==> src/rtl/t_toggle_bank.sv <==
// t_toggle_bank: WIDTH-bit bank of T flip-flops sharing one clock.
// Runs as independent per-bit toggles, as an up/down counter whose T inputs come
// from an internal carry chain, or as a parallel-load register. A registered
// event_pulse flags a wrap (or a saturation hit) in the previous enabled cycle.
module t_toggle_bank #(
    parameter int unsigned      WIDTH       = 8,
    parameter logic [WIDTH-1:0] RESET_VALUE = '0,
    parameter bit               SATURATE    = 1'b0
) (
    input  logic             clk,
    input  logic             rst_n,
    input  logic             en,
    input  logic [1:0]       mode,
    input  logic [WIDTH-1:0] t,
    input  logic [WIDTH-1:0] d,
    output logic [WIDTH-1:0] q,
    output logic [WIDTH-1:0] q_inverse,
    output logic             event_pulse
);

    typedef enum logic [1:0] {
        ModeToggle = 2'b00,
        ModeUp     = 2'b01,
        ModeDown   = 2'b10,
        ModeLoad   = 2'b11
    } mode_e;

    logic [WIDTH-1:0] q_q, q_d;
    logic             event_q, event_d;
    logic [WIDTH-1:0] ones_below;   // bit i: all of q[i-1:0] are 1
    logic [WIDTH-1:0] zeros_below;  // bit i: all of q[i-1:0] are 0
    logic [WIDTH-1:0] t_eff;
    logic             at_max, at_min;
    mode_e            mode_sel;

    assign mode_sel = mode_e'(mode);
    assign at_max   = &q_q;
    assign at_min   = ~|q_q;

    // Carry/borrow chains that produce the counter-mode T inputs.
    always_comb begin
        ones_below     = '0;
        zeros_below    = '0;
        ones_below[0]  = 1'b1;
        zeros_below[0] = 1'b1;
        for (int i = 1; i < int'(WIDTH); i++) begin
            ones_below[i]  = ones_below[i-1] & q_q[i-1];
            zeros_below[i] = zeros_below[i-1] & ~q_q[i-1];
        end
    end

    // Effective per-bit toggle vector and next-state; load is expressed as a toggle of q ^ d.
    always_comb begin
        t_eff   = '0;
        event_d = 1'b0;
        unique case (mode_sel)
            ModeToggle: t_eff = t;
            ModeUp: begin
                t_eff   = (SATURATE && at_max) ? '0 : ones_below;
                event_d = at_max;
            end
            ModeDown: begin
                t_eff   = (SATURATE && at_min) ? '0 : zeros_below;
                event_d = at_min;
            end
            ModeLoad: t_eff = q_q ^ d;
            default:  t_eff = '0;
        endcase
        q_d = q_q ^ t_eff;
        if (!en) begin
            q_d     = q_q;
            event_d = 1'b0;
        end
    end

    // State registers; reset also clears any pending event.
    always_ff @(posedge clk or negedge rst_n) begin
        if (!rst_n) begin
            q_q     <= RESET_VALUE;
            event_q <= 1'b0;
        end else begin
            q_q     <= q_d;
            event_q <= event_d;
        end
    end

    // Inverter on the register keeps q_inverse exactly ~q, reset included.
    assign q           = q_q;
    assign q_inverse   = ~q_q;
    assign event_pulse = event_q;

endmodule

==> config.mk <==
export PLATFORM = ihp-sg13g2
export DESIGN_NAME = t_toggle_bank
export DESIGN_NICKNAME = d
export VERILOG_FILES = /design/src/rtl/t_toggle_bank.sv
export SDC_FILE = /design/constraint.sdc
export NUM_CORES = 1
export LEC_CHECK = 0
export BUFFER_PORTS_ARGS = -buffer_cell sg13g2_buf_1
export CAP_MARGIN = 0
export CORE_AREA = 24 24 87 90
export CTS_BUF_LIST = sg13g2_buf_8
export CTS_CLUSTER_SIZE = 8
export DETAILED_ROUTE_END_ITERATION = 12
export DIE_AREA = 0 0 111 114
export HOLD_SLACK_MARGIN = 0.02
export PLACE_DENSITY = 0.68
export SYNTH_ARGS = -nofsm -noshare
export SYNTH_HDL_FRONTEND = slang
export SYNTH_SLANG_ARGS = --single-unit
==> constraint.sdc <==
create_clock -name clk -period 2 [get_ports clk]
set_clock_uncertainty 0.15 [all_clocks]
set_input_delay 0.4 -clock clk [delete_from_list [all_inputs] [get_ports clk]]
set_output_delay 0.4 -clock clk [all_outputs]
set_load 0.1 [all_outputs]
==> results by stage, run 1 <==
Status:
- The run finished with clean final reports.

Global routing:
- For this run, global-route usage on Metal4 was measured as 0.
- The busiest layer in global routing is Metal2.
- The largest net degree at the start of global routing is 9.
- The first global-routing pass estimated 5.29 mm of wire.
- For this run, global-route usage on Metal3 was measured as 0.0642.
- Global routing finished with a remaining overflow of 0.
- The initial antenna violation count was 0.
- For this run, global-route usage on Metal2 was measured as 0.0976.
- The overall routing resource usage is 0.0394.
- The via count of the first global-routing pass was about 800.

STA:
- The clock period minus final worst setup slack is 1.43 ns.
- For the pin with the worst max-slew slack, the measured transition is 0.430 ns.
- Setup repair after global routing left no endpoint under its margin.
- The max-slew violation total from the final report was 0.
- The headroom to the max-slew limit is 0.828.
- The highest clock rate is 700 MHz.
- The final period utilization is 0.714.
- On the final layout, the worst hold slack is 0.175 ns.
- The final-report hold violation count is 0.
- For the final routed database, the setup TNS stands at 0 ns.
- The max-fanout violation count is 0.
- The number of setup violations in the final report is 0.

Placed design:
- The instance area at placement is 0.00152 mm2.
- The port buffer count is 37.
- The final RePlAce weighted congestion is 0.567.
- Once detailed placement completed, the half-perimeter wirelength came to 2.92 mm.

Critical path:
- Along the worst path, the maximum fanout reaches 6.
- The launch point of the worst reg-to-reg path is q[1]$_DFFE_PN0P_.
- The type of destination of the critical path is an output pin.
- The worst setup path is of the reg -> out kind.
- The depth of the most critical reg-to-reg path is 5.
- STA puts the critical path data required time at 1.45 ns.
- The arrival time at the worst endpoint is 0.88 ns.
- The setup check on the worst reg-to-reg path leaves a slack of 0.79 ns.
- The worst setup path is launched from a register.
- In this run the critical register-to-register path is captured at q[5]$_DFFE_PN0P_.

Pwr:
- Cell internal power was estimated by the tool at 571 uW.
- The share of total power dissipated in the clock network is 0.127.
- The net switching power is 722 uW.
- The power share of the sequential group is 0.321.
- The share of total power dissipated in combinational logic is 0.552.
- The worst-case IR drop observed on VDD is between 3 and 4 mV.
- The cell leakage power is ~140 nW.
- The switching share of power is 0.558.
- Power spread over the standard cell area amounts to 809 mW/mm2.

Synth:
- In this run, synthesis produced a sequential element count of 9.
- Counting instances in the post-synthesis netlist gives the leading cell types as sg13g2_o21ai_1, sg13g2_nor2_1, sg13g2_dfrbpq_1, sg13g2_inv_1, sg13g2_nor3_1.
- Of all cell types, the one taking the most synthesized area is sg13g2_dfrbpq_1.
- The most instantiated library cell after synthesis is sg13g2_o21ai_1.
- The net count after synthesis is ~120.
- The area share of the leading cell type in the synthesized netlist is 0.342.
- Synthesis handed over a netlist of 95 instances.
- By area the synthesized netlist is led by sg13g2_dfrbpq_1, sg13g2_o21ai_1, sg13g2_xnor2_1.
- Synthesis instantiated 25 different standard cells from the library.
- The cell area that synthesis handed to floorplanning was 0.00129 mm2.
- Among all flip-flop cells after synthesis, the most frequent one is sg13g2_dfrbpq_1.
- The fraction of the yosys area taken by sequential cells is 0.342.
- For this run, the number of Yosys warnings is 1.
- Dividing the synthesized area by the synthesized cell count gives approximately 14 um2.

Routing:
- After detailed routing, the number of remaining DRC violations is 0.
- The number of optimization iterations in the first detailed-route pass is 4.
- After detailed routing, the average wire length per cell comes to 25.0 um.
- The sum of routed wire length over all layers is 3.40 mm.
- Using the TritonRoute via totals, the vias-per-cell ratio works out to 5.57.
- The routed layout has 757 vias.
- The number of nets with antenna violations after detailed routing is 0.
- The violation count after the first detailed-routing iteration is 76.

Clocking:
- At the later pin of the worst-skew pair, clock insertion delay measures 0.13 ns.
- The root buffer cell chosen for the clock tree is sg13g2_buf_8.
- TritonCTS built the clock tree.
- CTS built an H-tree with a depth of 1.
- The post-cts resize count is 0.
- The maximum buffer depth of the clock tree is 2.
- The number of hold buffers added after CTS was 0.
- Clock tree synthesis inserted a total of 3 buffers.
- Clock-pin slew was measured on the worst setup and hold paths at roughly 0.030 ns.
- The number of setup buffers added after CTS is 0.
- For this design, the sink count on the clock tree is 9.

Die:
- The starting density of the core is 0.339.
- The design received a total of 0 well taps at floorplan.
- The I/O pin count is 38.
- The die covers 0.0127 mm2.
- The total area inside the core boundary comes to 0.00380 mm2.
- The floorplan has 16 rows.
- Measured along the x axis, the die boundary spans ~110 um.
- The vertical die dimension is 114 um.

Layout:
- The share of cells above drive strength 1 is 0.0441.
- 0 antenna diodes ended up in the layout.
- The number of nets in the layout is approximately 160.
- The area of all placed cells without fillers is 0.00160 mm2.
- The total of fill cells in the finished design is 258.
- Relative to the synthesized area, the layout overhead comes to 24.1%.
- Summing all multi-input logic gate instances after layout gives 735 um2.
- Registers take 441 um2.

Hold path:
- The worst hold path depth is 1.
- The worst hold path terminates at q[7]$_DFFE_PN0P_.
- The min-delay analysis places its worst path in the category reg -> reg.
- The start point of the worst hold path is q[7]$_DFFE_PN0P_.

Flow run:
- Across the run, the number of max-cap violations was 0.
[placed cells by master (no fill, tap or decap), drive strengths merged, types with 2 or more instances in the layout]
| cell | count |
|---|---|
| buf | 44 |
| o21ai | 11 |
| nor2 | 11 |
| inv | 10 |
| dfrbpq | 9 |
| nor3 | 7 |
| nand3 | 6 |
| xnor2 | 6 |
| a22oi | 5 |
| nand2 | 5 |
| a21oi | 4 |
| xor2 | 4 |
| nand2b | 2 |
| nand4 | 2 |
| and2 | 2 |
| nor2b | 2 |
[state kept, by name, summed over array words and instances, names as in the netlist]
signal,flops
event_pulse,1
q,8
[metrics by stage]
stage	instances	util	total power, mW	setup WS, ns
6_report	136	0.420	1.29	0.572
5_1_grt	136	0.420	1.36	0.509
4_1_cts	136	0.420	1.31	0.560
3_5_place_dp	132	0.400	1.14	0.529
3_3_place_gp	132	0.400	1.13	0.586
2_1_floorplan	95	-	1.02	0.269
[routing by layer]
metal   part of all wire  wire [um]
Metal2              0.50       1700
Metal3              0.48       1640
Metal5                 0          0
Metal4             0.016         56
[how the worst max path moves through the flow]
stage,start,end,cells after the start
after floorplan,q[3]$_DFFE_PN0P_,q[7]$_DFFE_PN0P_,5
after global placement,mode[0],q[7]$_DFFE_PN0P_,6
after detailed placement,mode[0],q[7]$_DFFE_PN0P_,6
after CTS,q[0]$_DFFE_PN0P_,q_inverse[0],3
after global routing,q[0]$_DFFE_PN0P_,q_inverse[0],3
final,q[0]$_DFFE_PN0P_,q_inverse[0],3
[area by class of cell]
cell class / instances / share of cell area
Sequential cell: 9 / 0.276
Inverter: 9 / 0.0306
Clock inverter: 1 / 0.00341
Timing Repair Buffer: 41 / 0.186
Clock buffer: 3 / 0.0443
Multi-Input combinational cell: 73 / 0.460
[logic make-up (layout without fill, tap and decap cells)]
| logic type | Yosys count | after routing | synth area share |
|---|---|---|---|
| AOI/OAI and AO/OA | 22 | 22 | 0.169 |
| DFF | 9 | 9 | 0.342 |
| and+or+nand+nor | 41 | 41 | 0.289 |
| xor gates and xnor gates | 10 | 10 | 0.113 |
| buffers and inverters | 13 | 54 | 0.0873 |
[worst max-delay path, stage by stage, from the launching register on]
cell and delay (ns):
sg13g2_dfrbpq_1 0.22, sg13g2_buf_1 0.13, sg13g2_inv_1 0.05, sg13g2_buf_1 0.34
[power groups by stage]
stage	sequential, mW	clock (mW)	combinational (mW)
2_1_floorplan	0.635	0	0.383
3_3_place_gp	0.415	0	0.720
3_5_place_dp	0.418	0	0.722
4_1_cts	0.416	0.168	0.723
5_1_grt	0.426	0.179	0.752
6_report	0.415	0.164	0.714
Note: power is estimated with default switching activity, not from simulation.
==> inputs of run 2 (changes only) <==
==> constraint.sdc (replaced) <==
create_clock -name clk -period 1.4 [get_ports clk]
set_clock_uncertainty 0.15 [all_clocks]
set_input_delay 0.28 -clock clk [delete_from_list [all_inputs] [get_ports clk]]
set_output_delay 0.28 -clock clk [all_outputs]
set_load 0.1 [all_outputs]
==> run 2 against run 1 <==
Net effect:
- clock power increased by 39%
- routed wire length increased by 4.7%
- combinational power increased by 51%
- sequential share of layout area decreased by 0.30 points
- final cell count unchanged
- die area unchanged
- largest cell class unchanged
- register-to-register slack got worse by 0.55 ns
- critical path depth increased by 3
- worst setup slack got worse by 0.39 ns
- critical endpoint is now q[7]$_DFFE_PN0P_
- critical path type is now in -> reg
==> results by stage, run 2 (synthesis results as in run 1) <==
STA:
- The max-fanout violation count is 0 (unchanged).
- The final-layout setup total negative slack is 0 ns (unchanged).
- The max-slew violation total from the final report came to 0 (unchanged).
- The number of setup violations in the final report is 0 (unchanged).
- The measured slew at the worst slew-check pin was 0.421 ns (was 0.430 ns).
- Unrepaired setup endpoints after global routing: false (unchanged).
- Based on the critical path, the design can be clocked at up to 819 MHz.
- The final period utilization is 0.872.
- The headroom to the max-slew limit was 0.832 (was 0.828).
- The clock period minus final worst setup slack is about 1.2 ns.
- The final-report hold violation count is 0 (unchanged).

Pwr:
- The total internal power is 877 uW (was 571 uW).
- The share of power burned in combinational logic came to 0.562 (was 0.552).
- The power share of the sequential group is 0.320 (was 0.321).
- The cell leakage power was 142 nW (about the same).
- The net switching power is 1.05 mW (was 722 uW).
- The switching share of power was 0.545 (was 0.558).
- The power per cell area was 1170 mW/mm2 (was 809 mW/mm2).
- The worst IR drop on VDD was 5.02 mV (was 3.70 mV).
- The share of total power in the clock network is 0.118 (was 0.127).

Critical path:
- The launch point of the worst reg-to-reg path is q[1]$_DFFE_PN0P_ (unchanged).
- The endpoint of the worst register-to-register path was q[7]$_DFFE_PN0P_ (was q[5]$_DFFE_PN0P_).
- The depth of the most critical reg-to-reg path is 5 (unchanged).
- The arrival time at the worst endpoint was 1.07 ns (was 0.88 ns).
- The slack of the worst reg-to-reg path was 0.24 ns (was 0.79 ns).
- The element type at the critical path start is an input port (was register).
- The required arrival time at the worst endpoint was 1.25 ns (was 1.45 ns).
- The type of destination of the critical path was a register (was output pin).
- The critical setup path kind is in -> reg (was reg -> out).
- The highest fanout seen on the critical path is 7 (was 6).

Routing:
- The number of nets with antenna violations after detailed routing is 0 (unchanged).
- The sum of routed wire length over all layers was 3.56 mm (was 3.40 mm).
- The violation count after the first detailed-routing iteration came to 61 (was 76).
- The via total after detailed routing is 791 (was 757).
- The number of optimization iterations in the first detailed-route pass is 4 (unchanged).
- The count of unresolved DRC violations after routing is 0 (unchanged).
- The vias per cell is 5.82 (was 5.57).
- The routed wire length per instance is 26.2 um (was 25.0 um).

Clocking:
- The clock latency of the later-clocked register in the worst-skew pair is 0.12 ns (was 0.13 ns).
- The clock-pin transition on the worst setup and hold timing paths is 0.02 ns (was 0.03 ns).
- The clock tree from TritonCTS is done (unchanged).
- The post-cts resize count is 0 (unchanged).
- The maximum buffer depth of the clock tree is 2 (unchanged).
- The quantity of hold-fixing buffers added after cts was 0 (unchanged).
- The total CTS buffers is 3 (unchanged).
- The sink count of the clock tree was 9 (unchanged).
- The clock root buffer is sg13g2_buf_8 (unchanged).
- The number of setup buffers added after CTS is 0 (unchanged).
- The number of H-tree branching levels came to 1 (unchanged).

Placed design:
- The instance area at placement came to 0.00157 mm2 (was 0.00152 mm2).
- The port buffer count was 37 (unchanged).
- The final RePlAce weighted congestion is 0.539 (was 0.567).
- The post-detailed-placement half-perimeter wirelength was 3.07 mm (was 2.92 mm).
- The placed cell count was 132 (unchanged).

Die:
- The number of tap cells inserted is 0 (unchanged).
- The core footprint is 0.00380 mm2 (unchanged).
- The x dimension of the die is 111 um (unchanged).
- The vertical die dimension is 114 um (unchanged).
- The I/O pin count is 38 (unchanged).
- The full die area is 0.0127 mm2 (unchanged).
- The number of cell rows is 16 (unchanged).
- The starting density of the core is 0.339 (unchanged).

Layout:
- The share of cells above drive strength 1 is 0.250 (was 0.0441).
- The filler-free cell count of the finished design came to 136 (unchanged).
- The number of flip-flops under the largest register name is 8 (unchanged).
- The number of inserted diodes was 0 (unchanged).
- The post-synthesis to final-layout area growth is 28.0% (was 24.1%).
- Highest-count cells in the layout ignoring fill and taps: sg13g2_buf_1, sg13g2_buf_2, sg13g2_o21ai_1 (was sg13g2_buf_1, sg13g2_o21ai_1, sg13g2_nor2_1, sg13g2_inv_1, sg13g2_dfrbpq_1).
- The area of all placed cells without fillers is 0.00165 mm2 (was 0.00160 mm2).
- The most common library cell in the layout ignoring fill and taps is sg13g2_buf_1 (unchanged).
- The number of nets in the layout is 158 (unchanged).

Hold path:
- The end point of the worst hold path is q[3]$_DFFE_PN0P_ (was q[7]$_DFFE_PN0P_).
- The class of the most critical hold timing path is reg -> reg (unchanged).
- The worst hold path depth is 1 (unchanged).
- The start point of the worst hold path is q[3]$_DFFE_PN0P_ (was q[7]$_DFFE_PN0P_).

Global routing:
- The overall routing resource usage is 0.0417 (was 0.0394).
- The total congestion overflow is 0 (unchanged).
- The initial antenna violation count came to 0 (unchanged).
- The via count of the first global-routing pass is 792 (was 787).
- The largest net degree at the start of global routing was 9 (unchanged).
- The first-pass GRT wire length is 5.65 mm (was 5.29 mm).

Status:
- Result of the run: complete, no violations (unchanged).

Flow run:
- The max-cap check violation count came to 0 (unchanged).
run 2: area by class of cell:
cell class                 instances  area [um2]
timing repair buffer              41         327
inverter                           9        61.7
sequential                         9         450
fill                             249        2150
clock buffer                       3        70.8
clock inverter                     1        5.44
multi-input combinational         73         735
run 2: metal layers:
layer,part of all wire,global-route usage,vias up,wire (um)
Metal1,-,-,416,-
Metal2,0.51,0.106,362,1830
Metal3,0.47,0.0656,13,1660
Metal4,0.020,0,0,71
Metal5,0,0,-,0
run 2: per-stage QoR:
stage                     power [mW]  hold WS [ns]  utilization  setup WS, ns
after floorplan                 1.48         0.227            -        0.0826
after global placement          1.69         0.169        0.414         0.108
after detailed placement        1.71         0.167        0.414        0.0558
after CTS                       1.95         0.175        0.434         0.185
after global routing            2.02         0.185        0.434        0.0771
final                           1.93         0.173        0.434         0.179
run 2: worst max path at each step:
| stage | slack [ns] | end | from |
|---|---|---|---|
| floorplan | 0.08 | q[7]$_DFFE_PN0P_ | q[6]$_DFFE_PN0P_ |
| global placement | 0.11 | q[7]$_DFFE_PN0P_ | mode[0] |
| detailed placement | 0.06 | q[7]$_DFFE_PN0P_ | mode[0] |
| CTS | 0.19 | q[7]$_DFFE_PN0P_ | mode[0] |
| global route | 0.08 | q[7]$_DFFE_PN0P_ | mode[0] |
| finish | 0.18 | q[7]$_DFFE_PN0P_ | mode[0] |
run 2: critical path, stage by stage:
cell            delay [ns]
sg13g2_buf_1          0.10
sg13g2_nor2_1         0.07
sg13g2_nand3_1        0.22
sg13g2_nor4_2         0.19
sg13g2_o21ai_1        0.11
sg13g2_xnor2_1        0.10
run 2: power by group through the flow:
stage	Combinational, mW	Clock (mW)	Sequential (mW)
global placement	1.08	0	0.614
floorplan	0.551	0	0.928
CTS	1.10	0.231	0.619
finish	1.08	0.228	0.617
global route	1.14	0.247	0.634
detailed placement	1.09	0	0.620
==> inputs of run 3 (changes only) <==
--- a/config.mk
+++ b/config.mk
@@ -13,7 +13,7 @@
 export DETAILED_ROUTE_END_ITERATION = 12
 export DIE_AREA = 0 0 111 114
 export HOLD_SLACK_MARGIN = 0.02
-export PLACE_DENSITY = 0.68
+export PLACE_DENSITY_LB_ADDON = 0.25
 export SYNTH_ARGS = -nofsm -noshare
 export SYNTH_HDL_FRONTEND = slang
 export SYNTH_SLANG_ARGS = --single-unit
==> run 3 against run 2 <==
Net effect:
- register-to-register slack about the same
- hold slack improved by 0.0067 ns
- sequential share of layout area decreased by 0.24 points
- critical path type unchanged
- core utilization increased by 0.38 points
==> results by stage, run 3 (synthesis results as in run 1) <==
Critical path:
- The required arrival time at the worst endpoint is 1.25 ns (about the same).
- The element type at the critical path start is an input port (unchanged).
- The arrival time at the worst endpoint is 1.08 ns (was 1.07 ns).
- The critical setup path kind is in -> reg (unchanged).
- The type of destination of the critical path is a register (unchanged).
- The highest fanout seen on the critical path was 7 (unchanged).

STA:
- The number of setup violations in the final report is 0 (unchanged).
- The measured slew at the worst slew-check pin came to 0.424 ns (was 0.421 ns).
- The final-layout setup total negative slack is 0 ns (unchanged).
- The final period utilization was 0.875 (was 0.872).
- The final-report hold violation count is 0 (unchanged).
- Unrepaired setup endpoints after global routing: false (unchanged).
- The highest clock rate was 816 MHz (was 819 MHz).
- The max-fanout violation count is 0 (unchanged).
- The clock period minus final worst setup slack is 1.23 ns (was 1.22 ns).
- The headroom to the max-slew limit is 0.831 (was 0.832).
- The max-slew violation total from the final report is 0 (unchanged).

Pwr:
- The net switching power is 1.04 mW (was 1.05 mW).
- The cell leakage power was 139 nW (was 142 nW).
- The power share of the sequential group is 0.319 (was 0.320).
- The share of power burned in combinational logic is 0.562 (about the same).
- The total design power was 1.92 mW (was 1.93 mW).
- The switching share of power is 0.543 (was 0.545).
- The power per cell area is 1150 mW/mm2 (was 1170 mW/mm2).
- The total internal power came to 878 uW (was 877 uW).
- The share of total power in the clock network was 0.119 (was 0.118).
- The worst IR drop on VDD came to 4.64 mV (was 5.02 mV).

Placed design:
- The final RePlAce weighted congestion is 0.526 (was 0.539).
- The instance area at placement came to 0.00159 mm2 (was 0.00157 mm2).
- The post-detailed-placement half-perimeter wirelength is 3.01 mm (was 3.07 mm).
- The placed cell count is 134 (was 132).
- The port buffer count is 37 (unchanged).

Layout:
- The post-synthesis to final-layout area growth is 29.2% (was 28.0%).
- The total of fill cells in the finished design came to 257 (was 249).
- The number of inserted diodes is 0 (unchanged).
- The most common library cell in the layout ignoring fill and taps is sg13g2_buf_1 (unchanged).
- The area of all placed cells without fillers came to 0.00166 mm2 (was 0.00165 mm2).
- The share of cells above drive strength 1 is 0.246 (was 0.250).
- The number of flip-flops under the largest register name is 8 (unchanged).
- The number of nets in the layout came to 160 (was 158).
- The filler-free cell count of the finished design is 138 (was 136).
- Highest-count cells in the layout ignoring fill and taps: sg13g2_buf_1, sg13g2_buf_2, sg13g2_o21ai_1 (unchanged).

Global routing:
- The largest net degree at the start of global routing came to 8 (was 9).
- The total congestion overflow came to 0 (unchanged).
- The Metal3 track demand over resource in global routing came to 0.0617 (was 0.0656).
- The overall routing resource usage is 0.0392 (was 0.0417).
- The first-pass GRT wire length is 5.39 mm (was 5.65 mm).
- The via count of the first global-routing pass is 803 (was 792).
- The Metal2 demand-to-capacity share in global routing is 0.100 (was 0.106).
- The initial antenna violation count was 0 (unchanged).
- The busiest layer in global routing is Metal2 (unchanged).
- The fraction of Metal4 tracks used by global routing is 0 (unchanged).

Routing:
- The vias per cell is 5.43 (was 5.82).
- The sum of routed wire length over all layers came to 3.44 mm (was 3.56 mm).
- The number of optimization iterations in the first detailed-route pass came to 4 (unchanged).
- The violation count after the first detailed-routing iteration is 53 (was 61).
- The via total after detailed routing is 749 (was 791).
- The routed wire length per instance is 24.9 um (was 26.2 um).
- The number of nets with antenna violations after detailed routing was 0 (unchanged).
- The count of unresolved DRC violations after routing came to 0 (unchanged).

Die:
- The x dimension of the die is 111 um (unchanged).
- The number of cell rows is 16 (unchanged).
- The I/O pin count is 38 (unchanged).
- The vertical die dimension is 114 um (unchanged).
- The core footprint was 0.00380 mm2 (unchanged).
- The starting density of the core is 0.339 (unchanged).
- The number of tap cells inserted is 0 (unchanged).
- The full die area came to 0.0127 mm2 (unchanged).

Clocking:
- The number of setup buffers added after CTS was 0 (unchanged).
- The clock tree from TritonCTS is done (unchanged).
- The number of H-tree branching levels is 1 (unchanged).
- The post-cts resize count is 0 (unchanged).
- The maximum buffer depth of the clock tree is 2 (unchanged).
- The quantity of hold-fixing buffers added after cts is 0 (unchanged).
- The sink count of the clock tree came to 9 (unchanged).
- The clock latency of the later-clocked register in the worst-skew pair is 0.12 ns (about the same).
- The clock root buffer is sg13g2_buf_8 (unchanged).
- The clock-pin transition on the worst setup and hold timing paths is 0.02 ns (about the same).
- The total CTS buffers is 3 (unchanged).

Hold path:
- The class of the most critical hold timing path is reg -> reg (unchanged).

Flow run:
- The max-cap check violation count is 0 (unchanged).

Status:
- Result of the run: complete, no violations (unchanged).
==> run 3: changes by cell type in the layout (fill, tap and decap cells not counted) <==
cell	delta
sg13g2_buf_1	+2
==> run 3: routing by layer <==
metal	up-vias	wire length, um	share of wire
Metal5	-	0	0
Metal4	0	47	0.014
Metal1	421	-	-
Metal3	8	1500	0.44
Metal2	320	1890	0.55
==> run 3: cell type report <==
cell class	count	area (um2)	share of cell area
clock inverters	1	5.44	0.00327
clock buffers	3	70.8	0.0425
flip-flops and latches	9	450	0.270
repair buffers	43	341	0.205
inverters	9	61.7	0.0371
multi-input cells	73	735	0.442
==> run 3: path summary, 6_finish.rpt <==
check | from | to | slack [ns] | cells past startpoint
max reg2reg | q[0]$_DFFE_PN0P_ | q[7]$_DFFE_PN0P_ | 0.24 | 5
max | mode[0] | q[7]$_DFFE_PN0P_ | 0.17 | 6
min in group asynchronous | rst_n | q[3]$_DFFE_PN0P_ | 0.31 | 1
min | q[3]$_DFFE_PN0P_ | q[3]$_DFFE_PN0P_ | 0.18 | 1
max in group asynchronous | rst_n | q[7]$_DFFE_PN0P_ | 0.61 | 2
min reg2reg | q[3]$_DFFE_PN0P_ | q[3]$_DFFE_PN0P_ | 0.18 | 1
==> run 3: power by group through the flow <==
stage | combinational [mW] | clock (mW) | sequential, mW
after floorplan | 0.551 | 0 | 0.928
after global placement | 1.09 | 0 | 0.615
after detailed placement | 1.09 | 0 | 0.616
after CTS | 1.10 | 0.235 | 0.615
after global routing | 1.13 | 0.245 | 0.631
final | 1.08 | 0.229 | 0.612
==> run 3: critical path, cell delays in order <==
cell            delay (ns)
sg13g2_buf_1          0.11
sg13g2_nor2_1         0.07
sg13g2_nand3_1        0.22
sg13g2_nor4_2         0.19
sg13g2_o21ai_1        0.11
sg13g2_xnor2_1        0.10
==> run 3: metrics by stage <==
stage	util	hold slack, ns	worst slack, ns
after CTS	0.438	0.186	0.180
after global placement	0.417	0.166	0.104
final	0.438	0.179	0.174
after detailed placement	0.417	0.174	0.0506
after floorplan	-	0.227	0.0826
after global routing	0.438	0.201	0.0692
